$ cat src/rtl/mips_multicycle_ctrl.sv
// Multicycle MIPS main-control FSM with stretchable memory accesses,
// bne/addi/j decoding, a sticky illegal-opcode trap and a state debug port.
module mips_multicycle_ctrl #(
  parameter int MEM_LAT    = 1,
  parameter bit WAIT_READY = 1'b0
) (
  input  logic       clk,
  input  logic       reset,
  input  logic [5:0] op,
  input  logic       zero,
  input  logic       memready,
  output logic       memread,
  output logic       memwrite,
  output logic       alusrca,
  output logic [1:0] alusrcb,
  output logic       pcen,
  output logic [1:0] pcsource,
  output logic       memtoreg,
  output logic       regdst,
  output logic       iord,
  output logic       regwrite,
  output logic       irwrite,
  output logic [1:0] aluop,
  output logic       illegal,
  output logic [3:0] state_dbg
);

  typedef enum logic [3:0] {
    S_FETCH  = 4'd0,  S_DECODE = 4'd1,  S_MEMADR = 4'd2,  S_MEMRD  = 4'd3,
    S_MEMWB  = 4'd4,  S_MEMWR  = 4'd5,  S_RTEX   = 4'd6,  S_RTWB   = 4'd7,
    S_BEQEX  = 4'd8,  S_BNEEX  = 4'd9,  S_ADDIEX = 4'd10, S_ADDIWB = 4'd11,
    S_JEX    = 4'd12, S_TRAP   = 4'd13
  } state_t;

  localparam int            CW   = (MEM_LAT > 1) ? $clog2(MEM_LAT) : 1;
  localparam logic [CW-1:0] LAST = CW'(MEM_LAT - 1);

  state_t        r_state, w_next;
  logic [CW-1:0] r_wait_cnt;
  logic          r_illegal;
  logic          w_mem_state, w_done;

  // Memory handshake: memread/memwrite stay high for the whole memory state;
  // the access completes in the first cycle where at least MEM_LAT cycles have
  // elapsed and (when WAIT_READY) memready=1. Earlier memready is ignored.
  assign w_mem_state = (r_state == S_FETCH) || (r_state == S_MEMRD) || (r_state == S_MEMWR);
  assign w_done      = w_mem_state && (r_wait_cnt == LAST) && (memready || !WAIT_READY);

  always_ff @(posedge clk) begin
    if (reset) begin
      r_state    <= S_FETCH;
      r_wait_cnt <= '0;
      r_illegal  <= 1'b0;
    end else begin
      r_state <= w_next;
      if (w_mem_state && !w_done) begin
        if (r_wait_cnt != LAST) r_wait_cnt <= r_wait_cnt + 1'b1;
      end else begin
        r_wait_cnt <= '0;
      end
      if (w_next == S_TRAP) r_illegal <= 1'b1;
    end
  end

  always_comb begin
    w_next   = r_state;
    memread  = 1'b0;
    memwrite = 1'b0;
    alusrca  = 1'b0;
    alusrcb  = 2'b00;
    pcen     = 1'b0;
    pcsource = 2'b00;
    memtoreg = 1'b0;
    regdst   = 1'b0;
    iord     = 1'b0;
    regwrite = 1'b0;
    irwrite  = 1'b0;
    aluop    = 2'b00;
    case (r_state)
      S_FETCH: begin
        memread = 1'b1;
        alusrcb = 2'b01;
        irwrite = w_done;
        pcen    = w_done;
        if (w_done) w_next = S_DECODE;
      end
      S_DECODE: begin
        alusrcb = 2'b11;
        case (op)
          6'b100011, 6'b101011: w_next = S_MEMADR;
          6'b000000:            w_next = S_RTEX;
          6'b000100:            w_next = S_BEQEX;
          6'b000101:            w_next = S_BNEEX;
          6'b001000:            w_next = S_ADDIEX;
          6'b000010:            w_next = S_JEX;
          default:              w_next = S_TRAP;
        endcase
      end
      S_MEMADR: begin
        alusrca = 1'b1;
        alusrcb = 2'b10;
        w_next  = (op == 6'b100011) ? S_MEMRD : S_MEMWR;
      end
      S_MEMRD: begin
        memread = 1'b1;
        iord    = 1'b1;
        if (w_done) w_next = S_MEMWB;
      end
      S_MEMWB: begin
        regwrite = 1'b1;
        memtoreg = 1'b1;
        w_next   = S_FETCH;
      end
      S_MEMWR: begin
        memwrite = 1'b1;
        iord     = 1'b1;
        if (w_done) w_next = S_FETCH;
      end
      S_RTEX: begin
        alusrca = 1'b1;
        aluop   = 2'b10;
        w_next  = S_RTWB;
      end
      S_RTWB: begin
        regwrite = 1'b1;
        regdst   = 1'b1;
        w_next   = S_FETCH;
      end
      S_BEQEX, S_BNEEX: begin
        alusrca  = 1'b1;
        aluop    = 2'b01;
        pcsource = 2'b01;
        pcen     = (r_state == S_BEQEX) ? zero : !zero;
        w_next   = S_FETCH;
      end
      S_ADDIEX: begin
        alusrca = 1'b1;
        alusrcb = 2'b10;
        w_next  = S_ADDIWB;
      end
      S_ADDIWB: begin
        regwrite = 1'b1;
        w_next   = S_FETCH;
      end
      S_JEX: begin
        pcsource = 2'b10;
        pcen     = 1'b1;
        w_next   = S_FETCH;
      end
      S_TRAP:  w_next = S_TRAP;
      default: w_next = S_FETCH;
    endcase

    illegal   = r_illegal;
    state_dbg = r_state;
    // Reset silences every output so an aborted access issues no enables.
    if (reset) begin
      memread   = 1'b0;
      memwrite  = 1'b0;
      alusrca   = 1'b0;
      alusrcb   = 2'b00;
      pcen      = 1'b0;
      pcsource  = 2'b00;
      memtoreg  = 1'b0;
      regdst    = 1'b0;
      iord      = 1'b0;
      regwrite  = 1'b0;
      irwrite   = 1'b0;
      aluop     = 2'b00;
      illegal   = 1'b0;
      state_dbg = 4'd0;
    end
  end

endmodule

$ cat config.mk
export PLATFORM = ihp-sg13g2
export DESIGN_NAME = mips_multicycle_ctrl
export DESIGN_NICKNAME = d
export VERILOG_FILES = /design/src/rtl/mips_multicycle_ctrl.sv
export SDC_FILE = /design/constraint.sdc
export NUM_CORES = 1
export LEC_CHECK = 0
export BUFFER_PORTS_ARGS = -buffer_cell sg13g2_buf_2
export CELL_PAD_IN_SITES_DETAIL_PLACEMENT = 1
export CELL_PAD_IN_SITES_GLOBAL_PLACEMENT = 2
export CORE_MARGIN = 20
export CORE_UTILIZATION = 30
export CTS_BUF_LIST = sg13g2_buf_2 sg13g2_buf_4 sg13g2_buf_8
export CTS_CLUSTER_DIAMETER = 120
export CTS_CLUSTER_SIZE = 7
export DETAILED_ROUTE_END_ITERATION = 12
export PLACE_DENSITY_LB_ADDON = 0.1
export SYNTH_ARGS = -nofsm -noshare
export SYNTH_HDL_FRONTEND = slang
export SYNTH_SLANG_ARGS = --single-unit
export TNS_END_PERCENT = 100
$ cat constraint.sdc
create_clock -name clk -period 3.54 [get_ports clk]
set_clock_uncertainty 0.15 [all_clocks]
set_input_delay 0 -clock clk [delete_from_list [all_inputs] [get_ports clk]]
set_output_delay 0 -clock clk [all_outputs]
set_load 0.05 [all_outputs]
==> impl_metrics.toml, run 1 <==
[worst_setup_path]
r2r_cells = 7
slowest_delay_ns = 0.22
start_kind = "register"
critPathMaxFanout = 8
critPathSlowestCell = "nor4_1"
critPathTopFamily = "compound AO/OA/AOI/OAI gates"
cp_cell_sequence = "buf_1 -> buf_1 -> o21ai_1 -> nor2_1 -> nor4_1 -> a221oi_1 -> a21o_1"
critPathKind = "reg -> reg"
endpoint_kind = "register"
crit_top_cell = "buf_1"
cp.required_ns = 3.41
crit_arrival_ns = 1.29
critPathBufInv = 2
regToRegSetupSlack_ns = 2.13
rr_endpoint = "r_illegal"
rr_startpoint = "r_state[3]"

[hold_path]
hold_path_class = "in -> reg"
holdPathStages = 3
holdCritStartpoint = "reset"
min_delay_worst_endpoint = "r_state[2]"

[cells_and_area]
final_nets = 158
finish.utilization = 0.3926
fin_area_sq_mm = 0.001539
drive_gt1_frac = 0.2260
area_delta_synth_final_pct = 20.45
diodes = 0
fillerInstances = 332

[global_route]
grt_usage = 0.04269
grt_max_degree = 9
grt_pass1_wl_microns = 5414
grt_overflow = 0
grt_antenna_before_repair = 0
grt_pass1_vias = 888

[yosys]
synth_comb_area_leader = "simple AND/OR/NAND/NOR gates"
post_synth_xor_area_fraction = 0.01136
synth-main-ff-cell = "dfrbpq_1"
synthSimpleGateAreaFrac = 0.4588
synth-seq-cells = 6
syn_area_per_cell_sq_um = 11.40
synth_top_cells_by_area = "dfrbpq_1 23%, nor2_1 9.7%, nor2b_1 7.1%"
synth_mux_area_frac = 0.01420
synth_seq_area_share = 0.2301
synthCells = 112
synthDistinctLibCells = 28
synth.top_cell.area_share = 0.2301
synth_top_area_cell = "dfrbpq_1"
ys_warn_count = 1
netlist_area_sq_mm = 0.001277
synth_compound_area_frac = 0.1647

[routing]
metal3_length_microns = 1392
final_antenna_net_count = 0
drtPass1Iterations = 3
wl_metal2_microns = 1845
vias = 804
wl_per_cell_microns = 22.22
via_per_inst = 5.507
drt-initial-drc-count = 29
wl_microns = 3244
routed.top_layer = "Metal4"
drcViolationCount = 0
route.metal4.wl_microns = 7

[clock_tree]
post_cts_resized = 0
cts_hold_buf = 0
clock-sinks = 6
cts_max_level = 1
cts.clk_slew.worst_paths_ns = 0.04
cts_made_buffers = 3
insertion_delay_ns = 0.14
root_buffer = "buf_2"
postCtsSetupRepairBufs = 0
clock_path_buffers = 2
cts_tree = "done"

[power]
leakagePower_uw = 0.1350
vdd_drop_max_v = 0.0009945
cellPowerDensity_mw_per_mm2 = 141.5

[timing]
hold_viol = 0
drv_fanout = 0
fmax_mhz = 707.1
max-slew-margin-rel = 0.9189
min_period_over_period = 0.3995
period_needed_ns = 1.414
setup_viol = 0
tns_ns = 0
rsz0062_at_grt = "false"
drv_slew = 0
tightest_slew_ns = 0.2034

[floorplanning]
well_tap_count = 0
ios = 30
core_area_sq_mm = 0.003919
die_x_microns = 105.3
die-area_sq_mm = 0.01108
initial_core_util = 0.3259
row_count = 16
die_height_microns = 105.3

[placement]
port-buffer-count = 28
place_area_sq_mm = 0.001511
hpwl_microns = 2734
gp_congestion = 0.4865

[job]
drv_cap = 0

[run_status]
outcome = "finished, final reports clean"
[flip-flops by register name, summed over array words and instances (netlist names)]
| register | count |
|---|---|
| r_illegal | 1 |
| r_state | 4 |
| r_wait_cnt | 1 |
[metal layers]
layer | GRT usage | up-vias
Metal2 | 0.1119 | 361
Metal3 | 0.06507 | 2
Metal1 | - | 441
Metal4 | 0 | 0
Metal5 | 0 | -
[worst max path at each step]
| stage | startpoint | to | cells past startpoint |
|---|---|---|---|
| finish | r_state[3] | r_illegal | 7 |
| global route | r_state[3] | r_illegal | 7 |
| CTS | r_state[3] | r_illegal | 7 |
| detailed placement | r_state[3] | r_illegal | 7 |
| global placement | r_state[3] | r_illegal | 7 |
| floorplan | r_state[3] | pcsource[0] | 4 |
[worst min-delay path, cell delays in order]
cell,delay (ns)
buf_2,0.07
buf_1,0.16
nor2b_1,0.06
[synth_stat cells (3+ instances only)]
cell type,n
nor2_1,17
nand3b_1,4
or2_1,3
nand2_1,5
buf_1,5
inv_1,6
nand2b_1,4
nand3_1,7
dfrbpq_1,6
o21ai_1,8
nor3_1,10
nor2b_1,10
a21oi_1,8
[report_power, final]
part           total [uW]  switching, uW  internal (uW)
logic                85.9           56.9           29.0
clock network        30.7           14.0           16.6
registers             101           3.32           97.7
total                 218           74.2            143
[through the flow]
step	total power [uW]	hold slack (ns)	worst slack (ns)	cells
6_report	217.7	0.02560	2.126	146
4_1_cts	220.3	0.02644	2.131	146
2_1_floorplan	168.4	0.05306	2.288	117
5_1_grt	231.2	0.04772	2.033	146
3_5_place_dp	188.7	0.09190	2.151	143
3_3_place_gp	187.9	0.08717	2.154	143
[final cells by class]
class,instances,area (sq um),share of cell area
Clock buffer,3,27.22,0.01769
Inverter,6,32.66,0.02123
Multi-Input combinational cell,89,829.2,0.5389
Sequential cell,6,293.9,0.1910
Tie cell,7,50.80,0.03302
Timing Repair Buffer,35,304.8,0.1981
[cell usage in the layout (no fill, tap or decap)]
cell	count
buf_2	31
nor2_1	17
nor2b_1	10
nor3_1	10
o21ai_1	8
a21oi_1	8
nand3_1	7
buf_1	7
inv_1	6
dfrbpq_1	6
tiehi	6
nand2_1	5
nand2b_1	4
nand3b_1	4
or2_1	3
nor4_1	2
a221oi_1	2
a21o_1	2
nand2b_2	1
xnor2_1	1
nor2_2	1
and2_1	1
a22oi_1	1
nand4_1	1
mux2_1	1
tielo	1
[logic make-up (layout without fill, tap and decap cells)]
group,count (synthesis),after routing
mux,1,1
flops,6,6
buf+inv,15,44
other cells,2,7
simple gates,66,66
compound gates,21,21
xor+xnor,1,1
Power figures use the tool's default switching activity.
==> run 2: changes to the inputs <==
- CORE_UTILIZATION: 30 -> 29
- clock period: 3.54 -> 1.4 ns (I/O delays scaled with it)
==> impl_metrics.toml, run 2 (synthesis results as in run 1) <==
[power]
cellPowerDensity_mw_per_mm2 = 354.5
vdd_drop_max_v = 0.004794
leakagePower_uw = 0.1404

[global_route]
grt_antenna_before_repair = 0
grt_overflow = 0
grt_usage = 0.04166
grt_pass1_vias = 876
grt_pass1_wl_microns = 5263
grt_max_degree = 9

[routing]
wl_per_cell_microns = 22.41
final_antenna_net_count = 0
via_per_inst = 5.503
drcViolationCount = 0
vias = 809
drt-initial-drc-count = 24
wl_microns = 3294
drtPass1Iterations = 4

[placement]
gp_congestion = 0.4805
preCtsSetupSlack_ns = 0.08280
port-buffer-count = 28
hpwl_microns = 2790

[worst_setup_path]
cp.required_ns = 1.27
critPathKind = "reg -> reg"
start_kind = "register"
crit_arrival_ns = 1.15
endpoint_kind = "register"
critPathMaxFanout = 7

[timing]
drv_slew = 0
tightest_slew_ns = 0.1796
layout_setup_ws_ns = 0.1216
drv_fanout = 0
tns_ns = 0
setup_viol = 0
whs_ns = 0.03851
max-slew-margin-rel = 0.9284
rsz0062_at_grt = "false"
hold_viol = 0
min_period_over_period = 0.9131
period_needed_ns = 1.278
fmax_mhz = 782.2

[floorplanning]
ios = 30
initial_core_util = 0.3212
core_area_sq_mm = 0.003977
die_x_microns = 106.4
well_tap_count = 0
row_count = 16
die-area_sq_mm = 0.01131
die_height_microns = 106.4

[run_status]
outcome = "finished, final reports clean"

[cells_and_area]
multi_input_area_sq_um = 845.5
final_nets = 159
layout_commonest_cell = "buf_2"
regMostFlops = "r_state"
seqCellArea_sq_um = 293.9
fillerInstances = 321
diodes = 0
finish.utilization = 0.3928
largest_register_ffs = 4
largestRegisters = "r_state x4, r_illegal x1, r_wait_cnt x1"
area_delta_synth_final_pct = 22.30
drive_gt1_frac = 0.2381
mostFrequentLayoutCells = "31 x buf_2, 17 x nor2_1, 10 x nor2b_1, 10 x nor3_1"

[hold_path]
hold_path_class = "in -> reg"

[clock_tree]
insertion_delay_ns = 0.14
cts.clk_slew.worst_paths_ns = 0.04
cts_made_buffers = 3
clock_path_buffers = 2
root_buffer = "buf_2"
cts_max_level = 1
post_cts_resized = 0
cts_hold_buf = 0
postCtsSetupRepairBufs = 0
clock-sinks = 6
cts_tree = "done"

[job]
drv_cap = 0
## run 2: routing by layer
metal   GRT usage  wire, microns  up-vias
Metal5          0              0        -
Metal4          0             13        0
Metal3    0.06064           1383        2
Metal2     0.1129           1896      365
Metal1          -              -      442
## run 2: cell type report
cell class                 instances  share of cell area
sequential                         6              0.1882
multi-input combinational         89              0.5412
tie                                7             0.03252
clock buffer                       3             0.01742
timing repair buffer              36              0.1998
inverter                           6             0.02091
## run 2: stage by stage
stage	instances	area, sq um	power, uW
3_5_place_dp	144	1519	480.0
5_1_grt	147	1562	587.2
4_1_cts	147	1546	557.2
3_3_place_gp	144	1519	474.3
6_report	147	1562	553.8
2_1_floorplan	117	1314	425.7
## run 2: worst max-delay path, cell delays in order (launching register included)
cell      delay [ns]
dfrbpq_1        0.24
or2_1           0.21
nor2_2          0.11
nand3_1         0.14
a221oi_1        0.17
a21o_1          0.14
## run 2: worst paths after layout
| kind | slack (ns) | from | depth (start not counted) | endpoint |
|---|---|---|---|---|
| max | 0.12 | r_state[2] | 5 | r_illegal |
| min | 0.04 | reset | 3 | r_state[2] |
| max reg2reg | 0.12 | r_state[2] | 5 | r_illegal |
| min reg2reg | 0.20 | r_illegal | 2 | r_illegal |
## run 2: power breakdown
group	internal [uW]	switching, uW
clock network	41.9	34.4
logic	75.1	142
registers	247	13.2
==> run 3: changes to the inputs <==
- BUFFER_PORTS_ARGS: -buffer_cell sg13g2_buf_2 -> default
- CORE_MARGIN: 20 -> 22
- CORE_UTILIZATION: 29 -> 30
- DONT_BUFFER_PORTS: default -> 1
==> impl_metrics.toml, run 3 (synthesis results as in run 1) <==
[worst_setup_path]
crit_arrival_ns = 1.13
startpoint = "r_state[3]"
critPathTopFamily = "buffers and inverters"
crit_top_cell = "buf_1"
endpoint_kind = "output port"
cp_cell_sequence = "buf_1 -> buf_1 -> nand2_1 -> o21ai_1 -> nor2b_1 -> buf_2"
rr_startpoint = "r_state[3]"
start_kind = "register"
critPathMaxFanout = 7
critPathKind = "reg -> out"
critPathSlowestCell = "dfrbpq_1"
cp.required_ns = 1.25
slowest_delay_ns = 0.25
critPathBufInv = 3

[cells_and_area]
fillerInstances = 341
diodes = 0
mostFrequentLayoutCells = "21 x buf_1, 17 x nor2_1, 10 x nor2b_1, 10 x nor3_1"
area_delta_synth_final_pct = 19.03
final_nets = 153
drive_gt1_frac = 0.07801
largest_register_ffs = 4
layout_commonest_cell = "buf_1"
largestRegisters = "r_state x4, r_illegal x1, r_wait_cnt x1"
regMostFlops = "r_state"

[global_route]
grt_max_degree = 15
grt_overflow = 0
grt_pass1_vias = 868
grt_antenna_before_repair = 0
grt_usage = 0.03880
grt_pass1_wl_microns = 5313

[routing]
wl_microns = 3284
final_antenna_net_count = 0
drtPass1Iterations = 4
wl_per_cell_microns = 23.29
drt-initial-drc-count = 41
via_per_inst = 6.078
wl_metal2_microns = 1859
route.metal4.wl_microns = 37
drcViolationCount = 0
metal3_length_microns = 1386
routed.top_layer = "Metal4"
vias = 857

[timing]
tightest_slew_ns = 0.4458
tns_ns = 0
drv_slew = 0
period_needed_ns = 1.283
drv_fanout = 0
rsz0062_at_grt = "false"
setup_viol = 0
whs_ns = -0.001570
min_period_over_period = 0.9167
max-slew-margin-rel = 0.8222
fmax_mhz = 779.2
hold_viol = 1

[placement]
port-buffer-count = 0
hpwl_microns = 2695
gp_congestion = 0.5296

[floorplanning]
row_count = 17
die_height_microns = 109.3
core_area_sq_mm = 0.004164
die_x_microns = 109.3
well_tap_count = 0
die-area_sq_mm = 0.01194
initial_core_util = 0.3068
ios = 30

[clock_tree]
root_buffer = "buf_2"
clock-sinks = 6
clock_path_buffers = 2
cts_tree = "done"
postCtsSetupRepairBufs = 0
cts_made_buffers = 3
cts.clk_slew.worst_paths_ns = 0.04
insertion_delay_ns = 0.14
cts_max_level = 1

[hold_path]
holdCritStartpoint = "op[4]"
hold_path_class = "in -> reg"

[run_status]
outcome = "finished, violations left"
violations = "hold timing"

[power]
total_power_uw = 542.8
leakagePower_uw = 0.1539
cellPowerDensity_mw_per_mm2 = 357.0
vdd_drop_max_v = 0.003561

[job]
drv_cap = 0
run 3: layout make-up:
type	instances	area, sq um	area share
tie	7	50.80	0.03341
clock buffer	3	27.22	0.01790
sequential	6	293.9	0.1933
multi-input combinational	89	845.5	0.5561
inverter	6	32.66	0.02148
timing repair buffer	30	270.3	0.1778
run 3: worst paths after layout:
kind                endpoint  slack, ns  cells after the start
setup / recovery    regwrite       0.12                      6
hold / removal    r_state[1]     -0.002                      4
hold reg to reg    r_illegal       0.20                      2
setup reg to reg   r_illegal       0.15                      5
run 3: worst min-delay path: cells and delay by family:
family,cells,cell delay (ns)
and+or+nand+nor,4,0.25
run 3: report_power, final:
group | internal, uW | switching (uW) | total (uW)
clock | 42.0 | 36.6 | 78.8
sequential | 247 | 12.8 | 260
combinational | 71.3 | 133 | 204
total | 360 | 182 | 543
run 3: per-stage QoR:
| stage | hold slack, ns | area [sq um] | util | setup slack [ns] | cells |
|---|---|---|---|---|---|
| final | -0.001570 | 1520 | 0.3651 | 0.1166 | 141 |
| after global routing | 0.02316 | 1520 | 0.3651 | 0.0004692 | 141 |
| after floorplan | 0.05306 | 1314 | - | 0.1482 | 117 |
| after global placement | -0.08472 | 1395 | 0.3351 | 0.1580 | 133 |
| after detailed placement | -0.08653 | 1395 | 0.3351 | 0.1261 | 133 |
| after CTS | 0.001863 | 1504 | 0.3612 | 0.06829 | 141 |
run 3: what timing repair did:
item / in CTS / in global routing
gates resized for setup: 0 / 2
hold buffers: 5 / 0
endpoints found under the setup margin: 0 / 2
hold endpoints to repair: 5 / 0
run 3: metal layers:
metal / vias to the layer above / GRT usage
Metal5: - / 0
Metal4: 0 / 0.0004014
Metal3: 8 / 0.05324
Metal2: 416 / 0.1092
Metal1: 433 / -
